### src/rtl/codec_intf.sv
// I2S codec bridge: derives MCLK/SCLK/LRCLK from one free-running counter,
// serialises the core's stereo pair to the DAC and deserialises the ADC stream.
module codec_intf (
  input  logic        clk,
  input  logic        rst_n,
  input  logic [15:0] lft_in,
  input  logic [15:0] rht_in,
  input  logic        SDout,
  output logic [15:0] lft_out,
  output logic [15:0] rht_out,
  output logic        valid,
  output logic        MCLK,
  output logic        SCLK,
  output logic        LRCLK,
  output logic        SDin,
  output logic        RSTn
);

  localparam logic [9:0] CNT_CAPTURE = 10'h010;
  localparam logic [9:0] CNT_LOAD    = 10'h01F;
  localparam logic [9:0] CNT_LAST    = 10'h3FF;
  localparam logic [1:0] FRM_READY   = 2'd2;

  logic [9:0]  clk_cnt;
  logic [31:0] rx;
  logic [31:0] tx;
  logic [1:0]  frm_cnt;

  logic sclk_rise;
  logic sclk_fall;
  logic at_capture;
  logic at_load;
  logic at_last;

  assign sclk_rise  = (clk_cnt[4:0] == 5'h0F);
  assign sclk_fall  = (clk_cnt[4:0] == 5'h1F);
  assign at_capture = (clk_cnt == CNT_CAPTURE);
  assign at_load    = (clk_cnt == CNT_LOAD);
  assign at_last    = (clk_cnt == CNT_LAST);

  // Codec clocks come straight from counter flops so they never glitch.
  assign MCLK  = clk_cnt[1];
  assign SCLK  = clk_cnt[4];
  assign LRCLK = clk_cnt[9];
  assign SDin  = tx[31];

  always_ff @(posedge clk or negedge rst_n) begin
    if (!rst_n) begin
      clk_cnt <= '0;
    end else begin
      clk_cnt <= clk_cnt + 10'd1;
    end
  end

  // Receive: sample mid-bit on SCLK rising, MSB first.
  always_ff @(posedge clk or negedge rst_n) begin
    if (!rst_n) begin
      rx <= '0;
    end else if (sclk_rise) begin
      rx <= {rx[30:0], SDout};
    end
  end

  // By the capture point the last bit (right LSB, slot 0) has just been sampled.
  always_ff @(posedge clk or negedge rst_n) begin
    if (!rst_n) begin
      lft_out <= '0;
      rht_out <= '0;
      valid   <= 1'b0;
    end else begin
      valid <= at_capture && (frm_cnt == FRM_READY);
      if (at_capture) begin
        lft_out <= rx[31:16];
        rht_out <= rx[15:0];
      end
    end
  end

  // Transmit: loading at the end of slot 0 gives the one-bit I2S delay.
  always_ff @(posedge clk or negedge rst_n) begin
    if (!rst_n) begin
      tx <= '0;
    end else if (at_load) begin
      tx <= {lft_in, rht_in};
    end else if (sclk_fall) begin
      tx <= {tx[30:0], 1'b0};
    end
  end

  // Startup: release the codec after one frame, then wait two more frames
  // before trusting captured samples.
  always_ff @(posedge clk or negedge rst_n) begin
    if (!rst_n) begin
      RSTn    <= 1'b0;
      frm_cnt <= '0;
    end else if (at_last) begin
      RSTn <= 1'b1;
      if (RSTn && (frm_cnt != FRM_READY)) begin
        frm_cnt <= frm_cnt + 2'd1;
      end
    end
  end

endmodule

### config.mk
export PLATFORM = ihp-sg13g2
export DESIGN_NAME = codec_intf
export DESIGN_NICKNAME = d
export VERILOG_FILES = /design/src/rtl/codec_intf.sv
export SDC_FILE = /design/constraint.sdc
export NUM_CORES = 1
export LEC_CHECK = 0
export CAP_MARGIN = 20
export CORE_MARGIN = 22
export CORE_UTILIZATION = 35
export DETAILED_ROUTE_END_ITERATION = 6
export DONT_BUFFER_PORTS = 1
export SYNTH_ARGS = -nofsm -noshare
export SYNTH_HDL_FRONTEND = slang
export SYNTH_SLANG_ARGS = --single-unit
### constraint.sdc
create_clock -name clk -period 1.3 [get_ports clk]
set_input_delay 0.26 -clock clk [delete_from_list [all_inputs] [get_ports clk]]
set_output_delay 0.26 -clock clk [all_outputs]
set_load 0.01 [all_outputs]
==> impl_metrics.csv, run 1 <==
group,metric,value,unit
clock_tree,numCtsBuffers,17,
routing,totalWireLength,14.5,mm
global_routing,grt_pass1_vias,3240,
yosys,netlist_instances,410,
placement,post-place-ws,0.0844,ns
cells_and_area,final_area,0.00987,mm2
yosys,yosys_warnings,1,
flow_run,maxCapViolations,0,
routing,wl_per_cell,31.8,um
clock_tree,clk_latency,0.30,ns
routing,drc_errors,0,
routing,drtIter0Drc,146,
setup_path,worstSetupPathType,"reg2reg",
cells_and_area,final_nets,489,
cells_and_area,seq_area,0.00539,mm2
clock_tree,cts_tree,"done",
power,clockPowerShare,37.4,%
sta,slew_headroom,90.9,%
clock_tree,clock_sinks,110,
setup_path,cpPeakStageDelay,0.24,ns
power,power_frac_seq,61.8,%
clock_tree,cts_max_level,4,
routing,routed-wl-metal3,6.59,mm
global_routing,grt_overflow,0,
placement,globalplace.congestion,0.523,
setup_path,crit_required,1.45,ns
floorplan,initial_core_util,35.2,%
sta,holdWs,0.0769,ns
sta,rsz0062_at_grt,"true",
status,status,"finished with violations",
status,violations,"max-fanout violations",
placement,placed_cell_area,0.00907,mm2
clock_tree,cts.clk_slew.worst_paths,0.03,ns
power,pwr-share-comb,0.8,%
routing,viasPerCell,6.91,
yosys,yosysSeqAreaShare,60.5,%
power,finalPower,7.45,mW
setup_path,path_cells,"nand4_1 > buf_4 > buf_2 > buf_1 > nor4_2 > a221oi_1",
sta,tightest_slew,0.228,ns
floorplan,fp-row-count,42,
routing,metal4_length,164,um
power,p_int,6.47,mW
sta,drv_fanout,1,
sta,finalCritPeriodShare,93.2,%
sta,worst_slack,0.0890,ns
cells_and_area,fillers,1491,
floorplan,die_w,204,um
power,vdd_ir_drop_max,0.00753,V
sta,finalHoldViolations,0,
routing,vias,3139,
sta,slew_viol_final,0,
cells_and_area,drive_gt1_share,8.81,%
yosys,netlist_area,0.00891,mm2
floorplan,core-area,0.0253,mm2
routing,ant_nets,0,
setup_path,cp_slowest_cell,"dfrbpq_1",
cells_and_area,syn2layout_area_growth,10.7,%
yosys,ys_types,26,
floorplan,num_tap_cells,0,
setup_path,critPathCaptureType,"register",
setup_path,cp-start-kind,"register",
power,p_sw,981,uW
cells_and_area,antennaDiodeCount,0,
power,powerDensity,755,mW/mm2
yosys,avgSynthCellArea,21.7,um2
sta,setup_viol,0,
sta,max_freq,826,MHz
cells_and_area,multi_input_area,0.00302,mm2
clock_tree,cts_setup_buffers,0,
global_routing,antenna_found_initial,0,
worst_hold_path,worstHoldPathType,"in2async",
sta,min_period,1.21,ns
yosys,synth-seq-cells,110,
power,power.share.switching,13.2,%
global_routing,track_usage,4.69,%
floorplan,die_h,204,um
global_routing,grt_pass1_wl,22.5,mm
floorplan,die-area,0.0414,mm2
clock_tree,cts_root_buf,"buf_8",
placement,portBuffers,0,
clock_tree,cts_buffer_depth,2,
floorplan,boundaryPins,73,
yosys,synth_nets,445,
placement,post-dp-hpwl,10.5,mm
global_routing,grt_max_degree,111,
sta,fin_skew,0.0138,ns
setup_path,worst-endpoint-arrival,1.36,ns
routing,dr.pass1.iters,4,
routing,wl_metal2,7.69,mm
sta,setup_tns,0,ns
power,p_leak,1030,nW
setup_path,worst-path-max-fanout,8,
-- kinds of logic (layout without fill, tap and decap cells) --
logic type	count (synthesis)	in the layout	synth area share, %
AND/OR/NAND/NOR	119	119	13.2
AO/OA/AOI/OAI	34	34	5.35
buffers and inverters	72	116	6.11
multiplexers	65	65	13.2
XOR/XNOR	10	10	1.63
flip-flops	110	110	60.5
-- path summary, 6_finish.rpt --
path	cells after the start	slack, ns	from	end
max in group asynchronous	0	1.17	rst_n	frm_cnt[0]$_DFFE_PN0P_
worst max-delay path	6	0.09	clk_cnt[1]$_DFF_PN0_	tx[15]$_DFFE_PN0P_
worst min register to register	1	0.27	frm_cnt[0]$_DFFE_PN0P_	valid$_DFF_PN0_
worst max register to register	6	0.09	clk_cnt[1]$_DFF_PN0_	tx[15]$_DFFE_PN0P_
worst min-delay path	0	0.08	rst_n	lft_out[11]$_DFFE_PN0P_
min in group clk	1	0.09	SDout	rx[0]$_DFFE_PN0P_
-- per-layer routing --
| layer | vias to the layer above | part of all wire [%] | global-route usage [%] |
|---|---|---|---|
| Metal1 | 1645 | - | - |
| Metal2 | 1438 | 53 | 11.4 |
| Metal3 | 54 | 46 | 7.75 |
| Metal4 | 2 | 1.1 | 0 |
| Metal5 | - | 0.076 | 0 |
-- cell type report --
class | instances | share of cell area [%]
sequential | 110 | 54.6
timing repair buffer | 61 | 5.09
clock inverter | 2 | 0.110
inverter | 36 | 1.98
multi-input combinational | 228 | 30.6
clock buffer | 17 | 7.59
-- stage by stage --
stage | std cells | utilization (%)
global route | 454 | 39.0
detailed placement | 435 | 35.8
finish | 454 | 39.0
CTS | 454 | 38.8
floorplan | 410 | -
global placement | 435 | 35.8
-- sequential cells by signal, indices dropped and copies added, names as in the netlist --
| name | cells |
|---|---|
| tx | 32 |
| rx | 32 |
| clk_cnt | 10 |
| rht_out | 16 |
| valid | 1 |
| lft_out | 16 |
| RSTn | 1 |
| frm_cnt | 2 |
-- Yosys cell counts --
cell	count	area [um2]
nand2_2	1	10.9
buf_1	21	152
nand2b_1	32	290
nand4_1	4	43.5
buf_4	3	43.5
nor3_1	32	290
a221oi_1	31	450
xor2_1	1	14.5
dfrbpq_1	110	5390
and4_1	2	29.0
xnor2_1	9	131
nand2_1	2	14.5
nand3_1	6	54.4
and2_1	2	18.1
nor2b_2	1	12.7
o21ai_1	3	27.2
buf_8	3	70.8
mux2_1	65	1180
and3_1	1	12.7
nor4_1	32	348
nor2_2	1	10.9
nor4_2	1	21.8
buf_2	9	81.6
inv_1	36	196
nor2_1	1	7.26
or4_1	1	14.5
-- worst max-delay path, delay by kind of cell, from the launching register on --
kind	cells	cell delay (ns)
buffers and inverters	3	0.41
and+or+nand+nor	2	0.36
DFF	1	0.24
AOI/OAI and AO/OA	1	0.07
-- power groups by stage --
stage          logic (mW)  registers [mW]  clock network [mW]
6_report           0.0598            4.60                2.79
5_1_grt            0.0671            4.60                2.96
4_1_cts            0.0592            4.60                2.85
3_5_place_dp       0.0598            4.64                   0
3_3_place_gp       0.0570            4.64                   0
2_1_floorplan      0.0504            4.64                   0
-- cells in the final DEF (no fill, tap or decap), types with 3 or more instances in the layout --
master	netlist	routed
nand4_1	4	4
nand2b_1	32	32
xnor2_1	9	9
nor4_1	32	28
dfrbpq_1	110	110
o21ai_1	3	3
nor3_1	32	32
a221oi_1	31	31
buf_4	3	6
inv_1	36	38
buf_16	0	16
nand3_1	6	6
nor4_2	1	5
mux2_1	65	65
buf_2	9	9
buf_1	21	46
-- what timing repair did --
action                     4_1_cts  5_1_grt
setup endpoints to repair        0        5
resized for setup                0        5
hold buffers                     0        0
(Power assumes the default switching activity.)
==> run 2, diff against run 1 <==
--- a/config.mk
+++ b/config.mk
@@ -10,6 +10,7 @@
 export CORE_UTILIZATION = 35
 export DETAILED_ROUTE_END_ITERATION = 6
 export DONT_BUFFER_PORTS = 1
+export PLACE_DENSITY = 0.5
 export SYNTH_ARGS = -nofsm -noshare
 export SYNTH_HDL_FRONTEND = slang
 export SYNTH_SLANG_ARGS = --single-unit
==> impl_metrics.csv, run 2 (same netlist as run 1, synthesis figures left out) <==
group,metric,value,unit
setup_path,timing.critical_path.to,"tx[23]$_DFFE_PN0P_",
global_routing,grt_pass1_vias,3293,
cells_and_area,final_core_util,38.9,%
power,powerDensity,752,mW/mm2
routing,metal4_length,116,um
global_routing,antenna_found_initial,0,
sta,fin_skew,0.00821,ns
sta,slew_headroom,89.6,%
cells_and_area,multi_input_area,0.00301,mm2
clock_tree,clk_latency,0.30,ns
placement,post-dp-hpwl,10.1,mm
sta,max_freq,833,MHz
cells_and_area,largest_registers,"rx x32, tx x32",
worst_hold_path,worstHoldPathType,"in2async",
power,finalPower,7.41,mW
routing,vias,2999,
clock_tree,cts-hold-fix-buffers,0,
power,pwr-share-comb,0.8,%
cells_and_area,syn2layout_area_growth,10.5,%
cells_and_area,final_nets,482,
clock_tree,cts_buffer_depth,2,
sta,rsz0062_at_grt,"true",
setup_path,reg2reg_slack,0.10,ns
floorplan,initial_core_util,35.2,%
sta,tightest_slew,0.261,ns
setup_path,worst-path-max-fanout,7,
power,vdd_ir_drop_max,0.00582,V
clock_tree,numCtsBuffers,17,
sta,finalCritPeriodShare,92.3,%
setup_path,cp-startpoint,"clk_cnt[0]$_DFF_PN0_",
global_routing,track_usage,4.76,%
setup_path,ff2ff_path_depth,6,
routing,routed-wl-metal3,6.84,mm
clock_tree,cts_root_buf,"buf_8",
clock_tree,cts_max_level,4,
routing,ant_nets,0,
routing,drtIter0Drc,129,
routing,wl_per_cell,31.9,um
floorplan,die-area,0.0414,mm2
routing,dr.pass1.iters,4,
power,p_int,6.46,mW
status,status,"finished with violations",
global_routing,grt_overflow,0,
setup_path,critPathCaptureType,"register",
sta,setup_tns,0,ns
global_routing,grt_max_degree,111,
global_routing,grt_pass1_wl,22.4,mm
placement,portBuffers,0,
sta,min_period,1.20,ns
routing,viasPerCell,6.71,
clock_tree,cts.clk_slew.worst_paths,0.03,ns
floorplan,die_w,204,um
sta,drv_fanout,1,
cells_and_area,layout_commonest_cell,"dfrbpq_1",
placement,globalplace.congestion,0.533,
power,power.share.switching,12.8,%
sta,finalHoldViolations,0,
setup_path,cp-start-kind,"register",
cells_and_area,antennaDiodeCount,0,
floorplan,boundaryPins,73,
power,p_sw,948,uW
floorplan,die_h,204,um
power,clockPowerShare,37.2,%
floorplan,fp-row-count,42,
cells_and_area,fillers,1501,
placement,post-place-ws,0.0788,ns
power,p_leak,1030,nW
status,violations,"max-fanout violations",
routing,totalWireLength,14.3,mm
clock_tree,cts_tree,"done",
setup_path,crit_required,1.45,ns
clock_tree,clock_sinks,110,
setup_path,timing.rr.start,"clk_cnt[0]$_DFF_PN0_",
routing,drc_errors,0,
sta,slew_viol_final,0,
sta,setup_viol,0,
cells_and_area,drive_gt1_share,8.95,%
sta,worst_slack,0.100,ns
power,power_frac_seq,62.0,%
setup_path,r2r-end,"tx[23]$_DFFE_PN0P_",
placement,placed_cell_area,0.00907,mm2
setup_path,worst-endpoint-arrival,1.35,ns
cells_and_area,final_area,0.00985,mm2
flow_run,maxCapViolations,0,
routing,wl_metal2,7.31,mm
cells_and_area,seq_area,0.00539,mm2
floorplan,num_tap_cells,0,
floorplan,core-area,0.0253,mm2
cells_and_area,final_cell_mix,"dfrbpq_1 (110), mux2_1 (65), inv_1 (38), buf_1 (38)",
setup_path,worstSetupPathType,"reg2reg",
## run 2: cell count changes in the layout (fill, tap and decap cells not counted), moves of 2 or more
cell	before	now
buf_1	46	38
nor4_2	5	3
buf_8	1	4
nor4_1	28	30
buf_2	9	6
## run 2: repair_timing
action / in CTS / in global routing
endpoints found under the setup margin: 0 / 9
setup buffers: 0 / 0
resized for setup: 0 / 4
## run 2: worst min-delay path by stage
stage	startpoint	endpoint	slack, ns	depth (start not counted)
floorplan	frm_cnt[0]$_DFFE_PN0P_	valid$_DFF_PN0_	0.26	1
global placement	frm_cnt[0]$_DFFE_PN0P_	valid$_DFF_PN0_	0.28	1
detailed placement	frm_cnt[0]$_DFFE_PN0P_	valid$_DFF_PN0_	0.28	1
CTS	SDout	rx[0]$_DFFE_PN0P_	0.07	1
global route	SDout	rx[0]$_DFFE_PN0P_	0.07	1
finish	rst_n	tx[27]$_DFFE_PN0P_	0.09	0
## run 2: metrics by stage
| stage | hold WS, ns | std cells |
|---|---|---|
| 2_1_floorplan | 0.259 | 410 |
| 3_3_place_gp | 0.279 | 428 |
| 5_1_grt | 0.0691 | 447 |
| 6_report | 0.0871 | 447 |
| 3_5_place_dp | 0.285 | 428 |
| 4_1_cts | 0.0666 | 447 |
## run 2: power by group through the flow
| stage | Sequential (mW) | Clock (mW) | Combinational (mW) |
|---|---|---|---|
| final | 4.60 | 2.76 | 0.0577 |
| after global routing | 4.60 | 2.95 | 0.0652 |
| after CTS | 4.60 | 2.83 | 0.0572 |
| after detailed placement | 4.64 | 0 | 0.0573 |
| after global placement | 4.64 | 0 | 0.0554 |
| after floorplan | 4.64 | 0 | 0.0504 |
## run 2: area by class of cell
| class | count | share of cell area [%] |
|---|---|---|
| clock inverter | 2 | 0.110 |
| multi-input combinational | 228 | 30.5 |
| timing repair buffer | 54 | 5.10 |
| sequential | 110 | 54.7 |
| clock buffer | 17 | 7.60 |
| inverter | 36 | 1.99 |
## run 2: critical path, stage by stage (launching register included)
cell and delay [ns]:
dfrbpq_1 0.25, nand4_1 0.17, buf_4 0.15, buf_2 0.12, buf_1 0.12, nor4_1 0.18
a221oi_1 0.08
## run 2: layer usage
layer / vias to the layer above / global-route usage, % / part of all wire (%)
Metal5: - / 0 / 0
Metal4: 0 / 0 / 0.81
Metal3: 27 / 8.15 / 48
Metal2: 1333 / 11.2 / 51
Metal1: 1639 / - / -
==> run 3, diff against run 2 <==
==> constraint.sdc (replaced) <==
create_clock -name clk -period 1.3 [get_ports clk]
set_input_delay 0.065 -clock clk [delete_from_list [all_inputs] [get_ports clk]]
set_output_delay 0.065 -clock clk [all_outputs]
set_load 0.01 [all_outputs]
==> impl_metrics.csv, run 3 (same netlist as run 1, synthesis figures left out) <==
group,metric,value,unit
power,pwr-share-comb,1.6,%
routing,drc_errors,0,
setup_path,worst-path-buf-inv,3,
clock_tree,cts_max_level,4,
sta,drv_fanout,1,
cells_and_area,final_area,0.0104,mm2
clock_tree,cts_buffer_depth,2,
clock_tree,numCtsBuffers,17,
cells_and_area,multi_input_area,0.00301,mm2
sta,holdWs,-0.0953,ns
setup_path,worst-path-max-fanout,7,
floorplan,initial_core_util,35.2,%
sta,fin_skew,0.00814,ns
setup_path,path_cells,"nand4_1 > buf_4 > buf_2 > buf_1 > nor4_1 > a221oi_1",
setup_path,path_delay_family,"buffers and inverters",
routing,vias,3108,
power,power_frac_seq,61.5,%
cells_and_area,syn2layout_area_growth,16.8,%
placement,post-place-ws,0.0788,ns
placement,dp_cells,428,
cells_and_area,final_nets,516,
sta,rsz0062_at_grt,"true",
clock_tree,cts_tree,"done",
routing,wl_per_cell,30.3,um
routing,totalWireLength,14.6,mm
sta,worst_slack,0.0967,ns
floorplan,num_tap_cells,0,
floorplan,fp-row-count,42,
setup_path,cp-startpoint,"clk_cnt[0]$_DFF_PN0_",
cells_and_area,largest_registers,"rx x32, tx x32",
routing,ant_nets,0,
sta,finalCritPeriodShare,92.6,%
worst_hold_path,worstHoldPathType,"in2async",
cells_and_area,final_cell_mix,"dfrbpq_1 (110), mux2_1 (65), buf_1 (39)",
routing,viasPerCell,6.46,
global_routing,grt_overflow,0,
global_routing,antenna_found_initial,0,
setup_path,worstSetupPathType,"reg2reg",
clock_tree,clk_latency,0.30,ns
power,vdd_ir_drop_max,0.00582,V
setup_path,critPathCaptureType,"register",
status,status,"finished with violations",
global_routing,use_metal4,0,%
status,violations,"negative hold slack, max-fanout violations",
sta,setup_viol,0,
cells_and_area,fillers,1457,
placement,globalplace.congestion,0.533,
placement,portBuffers,0,
power,p_sw,956,uW
power,finalPower,7.48,mW
floorplan,die_h,204,um
cells_and_area,drive_gt1_share,8.11,%
cells_and_area,finalNonFillerCells,481,
sta,slew_headroom,89.6,%
floorplan,boundaryPins,73,
cells_and_area,final_core_util,41.1,%
global_routing,track_usage,4.91,%
setup_path,timing.rr.start,"clk_cnt[0]$_DFF_PN0_",
clock_tree,cts_root_buf,"buf_8",
cells_and_area,layout_commonest_cell,"dfrbpq_1",
sta,tightest_slew,0.261,ns
setup_path,crit_required,1.45,ns
global_routing,use_metal2,11.8,%
sta,setup_tns,0,ns
global_routing,grt_max_degree,108,
placement,placed_cell_area,0.00907,mm2
cells_and_area,seq_area,0.00539,mm2
floorplan,die-area,0.0414,mm2
sta,finalHoldViolations,106,
floorplan,core-area,0.0253,mm2
sta,min_period,1.20,ns
setup_path,cp_slowest_cell,"dfrbpq_1",
placement,post-dp-hpwl,10.1,mm
power,p_leak,1010,nW
power,p_int,6.52,mW
setup_path,cpPeakStageDelay,0.25,ns
power,powerDensity,718,mW/mm2
flow_run,maxCapViolations,0,
power,power.share.switching,12.8,%
cells_and_area,antennaDiodeCount,0,
global_routing,top_usage_layer,"Metal2",
sta,max_freq,831,MHz
global_routing,grt_pass1_vias,3397,
routing,drtIter0Drc,146,
floorplan,die_w,204,um
global_routing,grt_pass1_wl,23.2,mm
clock_tree,clock_sinks,110,
setup_path,worst-endpoint-arrival,1.36,ns
global_routing,use_metal3,8.22,%
clock_tree,cts.clk_slew.worst_paths,0.03,ns
sta,slew_viol_final,0,
power,clockPowerShare,36.8,%
routing,dr.pass1.iters,4,
setup_path,cp-start-kind,"register",
==> run 3: worst register-to-register path: cells and delay by family, from the launching register on <==
kind	cells	stage delay [ns]
buf+inv	3	0.39
simple gates	2	0.35
flops	1	0.25
compound gates	1	0.08
==> run 3: worst paths after layout <==
check	end	slack, ns	cells past startpoint
setup / recovery	tx[23]$_DFFE_PN0P_	0.1	6
hold / removal	tx[25]$_DFFE_PN0P_	-0.1	0
min in group clk	rx[0]$_DFFE_PN0P_	0.27	2
hold reg to reg	valid$_DFF_PN0_	0.28	1
setup reg to reg	tx[23]$_DFFE_PN0P_	0.1	6
max in group asynchronous	tx[23]$_DFFE_PN0P_	0.93	1
==> run 3: final cells by class <==
| class | count | share of cell area [%] |
|---|---|---|
| Sequential cell | 110 | 51.8 |
| Inverter | 36 | 1.88 |
| Multi-Input combinational cell | 228 | 28.9 |
| Clock inverter | 2 | 0.105 |
| Clock buffer | 17 | 7.20 |
| Timing Repair Buffer | 88 | 10.1 |
==> run 3: timing repair <==
item                                    4_1_cts  5_1_grt
setup buffers                                 0        0
endpoints found under the setup margin        0        8
endpoints found under the hold margin        37        0
gates resized for setup                       0        3
hold buffers                                 34        0
==> run 3: routing by layer <==
layer | share of wire (%) | wire (um) | vias up
Metal4 | 0.92 | 134 | 0
Metal1 | - | - | 1704
Metal2 | 52 | 7640 | 1371
Metal3 | 47 | 6800 | 33
Metal5 | 0 | 0 | -
==> run 3: power groups by stage <==
stage / combinational, mW / clock (mW) / sequential (mW)
finish: 0.121 / 2.75 / 4.60
global route: 0.132 / 2.95 / 4.60
floorplan: 0.0504 / 0 / 4.64
global placement: 0.0554 / 0 / 4.64
CTS: 0.120 / 2.83 / 4.60
detailed placement: 0.0573 / 0 / 4.64
